### src/rtl/game_match_ctrl.sv
// rtl/game_match_ctrl.sv - best-of-ROUNDS match sequencer around the gamemachine guessing core
module game_match_ctrl #(
  parameter int ROUNDS      = 3,    // rounds per match, 1..15
  parameter int TIMEOUT_CYC = 1000, // idle cycles allowed per entry, >= 2
  parameter int CALC_LAT    = 2,    // core score latency after the last enter2, >= 1
  parameter int TOTAL_W     = 6     // match total width, >= 4
) (
  input  logic               clk,
  input  logic               rst,
  input  logic               start,
  input  logic               enter1_in,
  input  logic               enter2_in,
  output logic               core_rst_n,
  output logic               enter1_out,
  output logic               enter2_out,
  input  logic [3:0]         core_score1,
  input  logic [3:0]         core_score2,
  output logic [TOTAL_W-1:0] total1,
  output logic [TOTAL_W-1:0] total2,
  output logic [3:0]         round_idx,
  output logic [1:0]         phase,
  output logic               busy,
  output logic               match_done,
  output logic [1:0]         winner,
  output logic               forfeit
);

  typedef enum logic [2:0] {
    S_IDLE, S_RESTART, S_SETTLE, S_P1_ENT, S_P2_ENT, S_CALC_WAIT, S_ACCUM, S_DONE
  } state_e;

  localparam int TMO_W = $clog2(TIMEOUT_CYC);
  localparam int LAT_W = (CALC_LAT > 1) ? $clog2(CALC_LAT) : 1;
  localparam logic [TMO_W-1:0] TMO_LAST = TMO_W'(TIMEOUT_CYC - 1);
  localparam logic [LAT_W-1:0] LAT_LAST = LAT_W'(CALC_LAT - 1);
  localparam logic [3:0]       ROUNDS_4 = 4'(ROUNDS);
  localparam logic [3:0]       FORFEIT_PTS = 4'd8;

  state_e             state_q, state_d;
  logic [1:0]         ent_q, ent_d;
  logic [TMO_W-1:0]   tmo_q, tmo_d;
  logic [LAT_W-1:0]   lat_q, lat_d;
  logic [TOTAL_W-1:0] total1_q, total1_d;
  logic [TOTAL_W-1:0] total2_q, total2_d;
  logic [3:0]         round_q, round_d;
  logic               e1_q, e2_q;
  logic               e1_rise, e2_rise;
  logic               round_last;
  state_e             round_end_state;

  // Adds a 4-bit score to a running total, clamping at all-ones.
  function automatic logic [TOTAL_W-1:0] sat_add(input logic [TOTAL_W-1:0] a,
                                                 input logic [3:0] b);
    logic [TOTAL_W:0] sum;
    sum = {1'b0, a} + (TOTAL_W+1)'(b);
    sat_add = sum[TOTAL_W] ? {TOTAL_W{1'b1}} : sum[TOTAL_W-1:0];
  endfunction

  // Button edges pass straight through so the core samples dataIn in the same cycle.
  assign e1_rise    = enter1_in & ~e1_q;
  assign e2_rise    = enter2_in & ~e2_q;
  assign enter1_out = e1_rise & (state_q == S_P1_ENT);
  assign enter2_out = e2_rise & (state_q == S_P2_ENT);
  assign core_rst_n = rst & (state_q != S_RESTART);

  assign round_last      = (round_q + 4'd1) == ROUNDS_4;
  assign round_end_state = round_last ? S_DONE : S_RESTART;

  assign total1    = total1_q;
  assign total2    = total2_q;
  assign round_idx = round_q;

  // Next-state, counters, score accumulation and timeout forfeit.
  always_comb begin
    state_d  = state_q;
    ent_d    = ent_q;
    tmo_d    = tmo_q;
    lat_d    = lat_q;
    total1_d = total1_q;
    total2_d = total2_q;
    round_d  = round_q;
    forfeit  = 1'b0;
    unique case (state_q)
      S_IDLE, S_DONE: begin
        if (start) begin
          state_d  = S_RESTART;
          total1_d = '0;
          total2_d = '0;
          round_d  = '0;
        end
      end
      S_RESTART: state_d = S_SETTLE;
      S_SETTLE: begin
        state_d = S_P1_ENT;
        ent_d   = '0;
        tmo_d   = '0;
      end
      S_P1_ENT: begin
        if (enter1_out) begin
          tmo_d = '0;
          if (ent_q == 2'd3) begin
            state_d = S_P2_ENT;
            ent_d   = '0;
          end else begin
            ent_d = ent_q + 2'd1;
          end
        end else if (tmo_q == TMO_LAST) begin
          // Player 1 stalled: player 2 collects the forfeit points.
          forfeit  = 1'b1;
          total2_d = sat_add(total2_q, FORFEIT_PTS);
          round_d  = round_q + 4'd1;
          state_d  = round_end_state;
        end else begin
          tmo_d = tmo_q + TMO_W'(1);
        end
      end
      S_P2_ENT: begin
        if (enter2_out) begin
          tmo_d = '0;
          if (ent_q == 2'd3) begin
            state_d = S_CALC_WAIT;
            ent_d   = '0;
            lat_d   = '0;
          end else begin
            ent_d = ent_q + 2'd1;
          end
        end else if (tmo_q == TMO_LAST) begin
          // Player 2 stalled: player 1 collects the forfeit points.
          forfeit  = 1'b1;
          total1_d = sat_add(total1_q, FORFEIT_PTS);
          round_d  = round_q + 4'd1;
          state_d  = round_end_state;
        end else begin
          tmo_d = tmo_q + TMO_W'(1);
        end
      end
      S_CALC_WAIT: begin
        if (lat_q == LAT_LAST) state_d = S_ACCUM;
        else                   lat_d   = lat_q + LAT_W'(1);
      end
      S_ACCUM: begin
        total1_d = sat_add(total1_q, core_score1);
        total2_d = sat_add(total2_q, core_score2);
        round_d  = round_q + 4'd1;
        state_d  = round_end_state;
      end
      default: state_d = S_IDLE;
    endcase
  end

  // Status outputs decoded from the current state and totals.
  always_comb begin
    busy       = 1'b1;
    match_done = 1'b0;
    phase      = 2'd0;
    winner     = 2'b00;
    case (state_q)
      S_IDLE:      busy = 1'b0;
      S_P1_ENT:    phase = 2'd1;
      S_P2_ENT:    phase = 2'd2;
      S_CALC_WAIT: phase = 2'd3;
      S_ACCUM:     phase = 2'd3;
      S_DONE: begin
        busy       = 1'b0;
        match_done = 1'b1;
        if (total1_q > total2_q)      winner = 2'b01;
        else if (total2_q > total1_q) winner = 2'b10;
        else                          winner = 2'b11;
      end
      default: ;
    endcase
  end

  // State and datapath registers; button levels are captured every cycle.
  always_ff @(posedge clk or negedge rst) begin
    if (!rst) begin
      state_q  <= S_IDLE;
      ent_q    <= '0;
      tmo_q    <= '0;
      lat_q    <= '0;
      total1_q <= '0;
      total2_q <= '0;
      round_q  <= '0;
      e1_q     <= 1'b0;
      e2_q     <= 1'b0;
    end else begin
      state_q  <= state_d;
      ent_q    <= ent_d;
      tmo_q    <= tmo_d;
      lat_q    <= lat_d;
      total1_q <= total1_d;
      total2_q <= total2_d;
      round_q  <= round_d;
      e1_q     <= enter1_in;
      e2_q     <= enter2_in;
    end
  end

endmodule
### config.mk
export PLATFORM = ihp-sg13g2
export DESIGN_NAME = game_match_ctrl
export DESIGN_NICKNAME = d
export VERILOG_FILES = /design/src/rtl/game_match_ctrl.sv
export SDC_FILE = /design/constraint.sdc
export NUM_CORES = 1
export LEC_CHECK = 0
export BUFFER_PORTS_ARGS = -buffer_cell sg13g2_buf_2
export CAP_MARGIN = 25
export CORE_UTILIZATION = 25
export CTS_CLUSTER_SIZE = 7
export DETAILED_ROUTE_END_ITERATION = 7
export PLACE_DENSITY = 0.45
export SLEW_MARGIN = 10
export SYNTH_ARGS = -nofsm -noshare
export SYNTH_HDL_FRONTEND = slang
export SYNTH_SLANG_ARGS = --single-unit
### constraint.sdc
create_clock -name clk -period 3.95 [get_ports clk]
set_input_delay 0.1975 -clock clk [delete_from_list [all_inputs] [get_ports clk]]
set_output_delay 0.1975 -clock clk [all_outputs]
set_load 0.01 [all_outputs]
After elaboration in Yosys (flattened, before gate mapping):

Index checks and enable logic that the tools add are counted.

* bits in latches: 0
* output and inout bits: 26
* RAM bits: 0
* bits of input ports: 13
* memories: 0
* ROM bits: 0
* register bits after elaboration: 34
* logic and storage cells: 109

* shifts and indexed selects: 0
* eq/ne operators: 22
* reduce and logical (&&, ||, !) cells: 14
* $mul: 0
* bitwise gates (word level): 7
* div/mod/pow operators: 0
* $lt $le $gt $ge: 2
* muxes and demuxes: 47
* add/sub/neg operators: 8

Operator list (number)
* $mux W6: 9
* $pmux W6 S3: 2
* $mux W10: 3
* $pmux W10 S3: 1
* $mux W3: 8
* $pmux W3 S7: 1
* $mux W4: 4
* $pmux W4 S4: 1
* $reduce_and A4 Y1: 4
* $add A6 B4 Y7: 2
* $add A6 B4 Y7 const B: 2
* $eq A3 B3 Y1 const B: 4
* $gt A6 B6 Y1: 2
* $pmux W2 S3: 2
* $add A10 B1 Y10 const B: 1
* $eq A10 B10 Y1 const B: 1
* $mux W2: 5
* $ne A2 B2 Y1 const B: 5
* $mux W1: 9
* $reduce_bool A3 Y1: 3
* $ne A2 B1 Y1 const B: 4
* $eq A3 B2 Y1 const B: 2
* $ne A3 B2 Y1 const B: 2
* $reduce_and A3 Y1: 2
* other kinds (14): 21

Depth between registers and ports, before layout:

Gate-level depths: netlist (run 1).

* depth after elaboration: 6
* mapped depth: 9
* gate-level depth less buffers: 6

Worst setup path after synthesis (run 1):

Ideal clock, no wire load.

* path type: register to register
* start point: register tmo_q[6]
* end point: register round_q[2], in the netlist round_idx[2]
* path buffers: 1
* cell stages (with the launch flop): 8
* data arrival time: 1.132 ns
* library setup time: 0.123 ns
* slack: 2.695 ns
* required time: 3.827 ns
* clock period less this slack: 1.255 ns
* path through: dfrbpq_1 -> nand4_1 -> or4_1 -> buf_4 -> a221oi_1 -> inv_1 -> o21ai_1 -> o21ai_1

* cells in the longest elaborated chain, start to end: 4
* elaborated cells on any way between the ends: 5
* classes of those cells: eq/ne (1); mux (4)

RTL lines
* start, declared: line 41 `logic [TMO_W-1:0] tmo_q, tmo_d;`
* start signal, assigned: line 189 `tmo_q <= tmo_d;`
* $eq A10 B10 Y1 (*): line 107, 127
* $mux W4 (*)
* $mux W4 (on tied branches)
* $pmux W4 S4 (*)
* end signal, assigned: line 193 `round_q <= round_d;`
* end, declared: line 45 `logic [3:0] round_q, round_d;`

Every way passes the cells marked *; elsewhere a longest branch is shown, timed or not. The select of a mux whose other input is x is not followed.
A chain may end at the register's enable or synchronous reset.

Final worst setup path (run 1):

* start point: register state_q[0]
* end point: output port forfeit

* cells in the longest elaborated chain, start to end: 4
* elaborated cells on any way between the ends: 7
* classes of those cells: eq/ne (2); mux (3); bitwise (2)

RTL lines
* start, declared: line 39 `state_e state_q, state_d;`
* start signal, assigned: line 187 `state_q <= state_d;`
* $eq A3 B3 Y1 or $eq A3 B2 Y1 (tied branches): line 63, 83, 62
* $and A1 B1 Y1 (on tied branches): line 63, 62
* $mux W1 (on tied branches): line 118, 99
* $pmux W1 S2 (*): line 83 `unique case (state_q)`
* end, declared: line 25 `output logic forfeit`

Every way passes the cells marked *; elsewhere a longest branch is shown, timed or not.

==> reports/qor.yml, run 1 <==
power_per_cell_area_nw_per_um2: 317
r2r_setup_slack_ps: 2310
gr-total-overflow: 0
drtPass1Iterations: 4
grtUsagemetal3_pct: 8.12
finalInstanceArea_um2: 5030
drv_cap: 0
synth_cells: 341
synth_nets: 354
yosys_warnings: 1
mostFrequentLayoutCell: "o21ai_1"
grt_max_degree: 9
die_height_um: 169
crit_required_ps: 3750
cts_tree: "built"
finClkSkew_ps: 5.32
r2r_end: "tmo_q[6]"
max-vdd-ir-drop_uv: 3160
post_cts_resized: 0
gr-usage-all-layers_pct: 5.02
cp_max_fo: 8
globalplace.congestion: 0.451
drive_above_1_share_pct: 12.0
post-route-min-period_ps: 1800
synth_area_per_cell_um2: 13.2
max_slew.worst_pin.slew_ps: 397
setup.worst_path.class: "flip-flop to primary output"
fp.dieW_um: 169
n_tap_cell: 0
leakagePower_nw: 796
wl_per_cell_um: 25.2
dpl.hpwl_mm: 7.94
synth-seq-cells: 34
syn_area_um2: 4490
die_area_um2: 28600
use_metal4_pct: 0
critPathLaunchType: "flip-flop"
slew_viol_final: 0
grt_busiest_layer: "Metal2"
rsz0062_at_grt: "false"
cts_max_path_buffers: 2
finalHoldViolCount: 0
pin_count: 39
min_path_type: "input pin to flip-flop"
power_w: 0.00159
core_um2: 17700
finalCritPeriodShare_pct: 45.6
cts_htree_levels: 3
endpoint_kind: "primary output"
diodes: 0
whs_path_depth: 1
grt_pass1_wl_mm: 16.2
setup_violations: 0
cts_hold_buf: 0
ant_nets: 0
synth-seq-area-share_pct: 37.1
nFillCells: 1254
io_buffers: 38
num_rows: 35
drv_fanout: 0
initial_utilization_pct: 25.4
ys_types: 28
critical_path_arrival_ps: 1600
syn2layout_area_growth_pct: 12.0
rr_worst_depth: 9
gr-usage-metal2_pct: 12.4
post_dp_cell_area_um2: 4870
cts_setup_buffers: 0
setup.worst_path.start: "state_q[0]"
crit_end: "forfeit"
wirelength_mm: 10.1
clkTransAtPathRegs_ps: 40
maxSlewHeadroom_pct: 84.2
drc_errors: 0
rr_startpoint: "state_q[0]"
fin_tns_setup_ps: 0
root_buffer: "buf_4"
antenna_found_initial: 0
drt_iter0_drc: 153
num_vias: 2565
viasPerCell: 6.40
status: "finished clean"
max_freq_ghz: 0.555
fin_nets: 410
cts.sinks: 34
grt_pass1_vias: 2571
clkLatencyLatePin_ps: 230
layout_common_cells: "o21ai_1, nor2_1, buf_2, dfrbpq_1, a21oi_1"
cts_buffers: 9
-- report_power, final --
| group | switching, W | internal (W) | total (W) |
|---|---|---|---|
| logic | 0.000436 | 0.000278 | 0.000714 |
| registers | 0.0000838 | 0.000615 | 0.000699 |
| clock network | 0.0000925 | 0.0000880 | 0.000181 |
| total | 0.000612 | 0.000981 | 0.00159 |
-- per-layer routing --
layer | up-vias | wire [um] | part of all wire, %
Metal1 | 1349 | - | -
Metal2 | 1189 | 5320 | 53
Metal3 | 27 | 4650 | 46
Metal4 | 0 | 132 | 1.3
Metal5 | - | 0 | 0
-- how the worst min path moves through the flow --
stage,start,endpoint,slack (ps)
floorplan,enter1_in,e1_q,230
detailed placement,enter1_in,e1_q,300
global route,enter1_in,e1_q,30
CTS,enter1_in,e1_q,50
global placement,ent_q[0],ent_q[0],290
finish,enter1_in,e1_q,60
-- registers in the layout, indices dropped and copies added, names as in the netlist --
register   cells
e1_q           1
tmo_q         10
ent_q          2
lat_q          1
e2_q           1
state_q        3
total2         6
round_idx      4
total1         6
-- Yosys cell counts --
cell type	instances	area, um^2
or2_1	7	63.5
a21o_1	12	152
o21ai_1	52	472
nand4_1	3	32.7
nand3b_1	4	50.8
nand3_1	10	90.7
or4_1	1	14.5
and2_1	13	118
nor2b_1	6	54.4
a22oi_1	9	97.6
buf_1	7	50.8
a21oi_1	32	290
nand2_1	31	225
xor2_1	5	72.6
or3_1	1	12.7
buf_2	2	18.1
a221oi_1	10	145
nor3_2	1	16.3
inv_1	20	109
buf_4	2	29.0
nor2_1	38	276
dfrbpq_1	34	1670
xnor2_1	4	58.1
and4_1	1	14.5
nor4_1	6	65.3
nor3_1	10	90.7
and3_1	7	88.9
nand2b_1	13	118
-- through the flow --
step	instances	hold slack (ps)	setup slack, ps	utilization (%)
floorplan	341	230	2690	-
global placement	386	291	2350	27.6
detailed placement	386	298	2350	27.6
CTS	401	45.8	2160	28.5
global route	401	26.0	1980	28.5
finish	401	59.7	2150	28.5
-- logic make-up (layout without fill, tap and decap cells) --
family	after synthesis	in the layout	share of synthesized area [%]
flops	34	34	37.1
compound gates	115	115	25.8
buf+inv	31	91	4.60
simple gates	152	152	29.6
xor+xnor	9	9	2.91
-- worst max-delay path, cell delays in order, from the launching register on --
cell and delay (ps):
dfrbpq_1 220, buf_1 160, nand2b_1 150, nor2_1 250, a22oi_1 160, buf_1 160
nor2_1 150, buf_2 130
-- area by class of cell --
type / count / area [um^2] / share of cell area (%)
Multi-Input combinational cell: 276 / 2620 / 52.1
Inverter: 20 / 109 / 2.16
Clock inverter: 6 / 32.7 / 0.649
Clock buffer: 9 / 131 / 2.60
Sequential cell: 34 / 1670 / 33.1
Timing Repair Buffer: 56 / 475 / 9.44
Power figures use the tool's default switching activity.
==> inputs of run 2 (changes only) <==
==> constraint.sdc (replaced) <==
create_clock -name clk -period 1.7 [get_ports clk]
set_input_delay 0.085 -clock clk [delete_from_list [all_inputs] [get_ports clk]]
set_output_delay 0.085 -clock clk [all_outputs]
set_load 0.01 [all_outputs]
==> run 2 against run 1 <==
Effect of this change: critical path depth did not move; first-iteration DRC count fell by 18%; flip-flop and latch count did not move; cell count rose by 2.2%; global-route usage rose by 0.24 points; clock power rose by 140%; utilization rose by 0.52 points; sequential share of layout area fell by 0.60 points.
==> reports/qor.yml, run 2 (same netlist as run 1, synthesis figures left out) <==
dpl.hpwl_mm: 8.40
grt_pass1_vias: 2653
metal3_length_mm: 4.82
clkLatencyLatePin_ps: 240
globalplace.congestion: 0.453
finalCritPeriodShare_pct: 88.5
max_slew.worst_pin.slew_ps: 380
drc_errors: 0
die_height_um: 169
drv_fanout: 0
fin_nets: 419
cts_max_path_buffers: 2
fin_tns_setup_ps: 0
setup.worst_path.class: "flip-flop to primary output"
gr-usage-metal2_pct: 13.1
dr_wl_metal4_um: 226
drive_above_1_share_pct: 12.2
fp.dieW_um: 169
syn2layout_area_growth_pct: 14.1
max-vdd-ir-drop_uv: 6300
viasPerCell: 6.44
rsz0062_at_grt: "false"
io_buffers: 38
grtUsagemetal3_pct: 8.49
critical_path_arrival_ps: 1420
slew_viol_final: 0
min_path_type: "input pin to async pin"
post-route-min-period_ps: 1500
largest_reg_flops: 10
pin_count: 39
finalInstanceArea_um2: 5130
rr_startpoint: "tmo_q[8]"
grt_pass1_wl_mm: 17.0
drt-metal2-wl_mm: 5.66
drv_cap: 0
gr-usage-all-layers_pct: 5.26
endpoint_kind: "primary output"
wirelength_mm: 10.7
cts.sinks: 34
root_buffer: "buf_4"
die_area_um2: 28600
diodes: 0
cp_max_fo: 8
status: "finished clean"
setup_violations: 0
leakagePower_nw: 791
num_vias: 2642
finalHoldViolCount: 0
post_cts_resized: 0
cts_htree_levels: 3
max_freq_ghz: 0.665
power_per_cell_area_nw_per_um2: 736
top_register: "tmo_q"
finClkSkew_ps: 9.91
antenna_found_initial: 0
grt_max_degree: 9
fin_hold_ws_ps: 87.5
ant_nets: 0
crit_required_ps: 1620
core_um2: 17700
clkTransAtPathRegs_ps: 50
maxSlewHeadroom_pct: 84.9
critPathLaunchType: "flip-flop"
num_rows: 35
initial_utilization_pct: 25.4
drtPass1Iterations: 4
use_metal4_pct: 0
cts_tree: "built"
n_tap_cell: 0
wl_per_cell_um: 26.1
grt_busiest_layer: "Metal2"
mostFrequentLayoutCell: "o21ai_1"
layout_common_cells: "o21ai_1, buf_2, nor2_1, dfrbpq_1, a21oi_1"
setup.worst_path.start: "state_q[2]"
post_dp_cell_area_um2: 4910
drt_iter0_drc: 125
gr-total-overflow: 0
cts_buffers: 9
## run 2: cell types whose count changed in the layout (fill, tap and decap cells not counted), sizes merged
cell         before  now
buf              65   72
dlygate4sd3       0    2
## run 2: power breakdown
group	internal, W	total (W)	switching, W
clock network	0.000205	0.000435	0.000229
registers	0.00143	0.00165	0.000220
logic	0.000674	0.00169	0.00102
## run 2: timing repair
item / in CTS / in global routing
endpoints found under the setup margin: 0 / 1
setup buffers: 0 / 2
hold buffers: 2 / 0
endpoints found under the hold margin: 2 / 0
## run 2: through the flow
| step | cells | utilization [%] | setup slack (ps) | total power (W) |
|---|---|---|---|---|
| final | 410 | 29.0 | 196 | 0.00377 |
| after floorplan | 341 | - | 445 | 0.00277 |
| after global routing | 410 | 29.0 | 5.52 | 0.00411 |
| after CTS | 408 | 28.9 | 125 | 0.00379 |
| after detailed placement | 391 | 27.8 | 201 | 0.00334 |
| after global placement | 391 | 27.8 | 221 | 0.00334 |
## run 2: critical path, stage by stage, from the launching register on
cell and delay, ps:
dfrbpq_1 220, buf_1 180, nand2b_1 130, nor2_1 190, a22oi_1 120, buf_4 100
nor2_1 110, buf_2 120
## run 2: metal layers
layer / vias up / part of all wire [%]
Metal5: - / 0.11
Metal4: 2 / 2.1
Metal3: 54 / 45
Metal2: 1220 / 53
Metal1: 1366 / -
## run 2: final cells by class
class	instances	area, um^2
Clock buffer	9	131
Clock inverter	6	32.7
Fill cell	1258	12500
Inverter	20	109
Multi-Input combinational cell	276	2620
Sequential cell	34	1670
Timing Repair Buffer	65	568
## run 2: final timing paths
check,endpoint,slack [ps],depth (start not counted)
setup / recovery,forfeit,200,7
max in group asynchronous,total1[4],1110,3
setup reg to reg,round_idx[1],210,5
hold reg to reg,ent_q[0],310,2
hold / removal,e2_q,90,1
min in group clk,total2[0],90,3
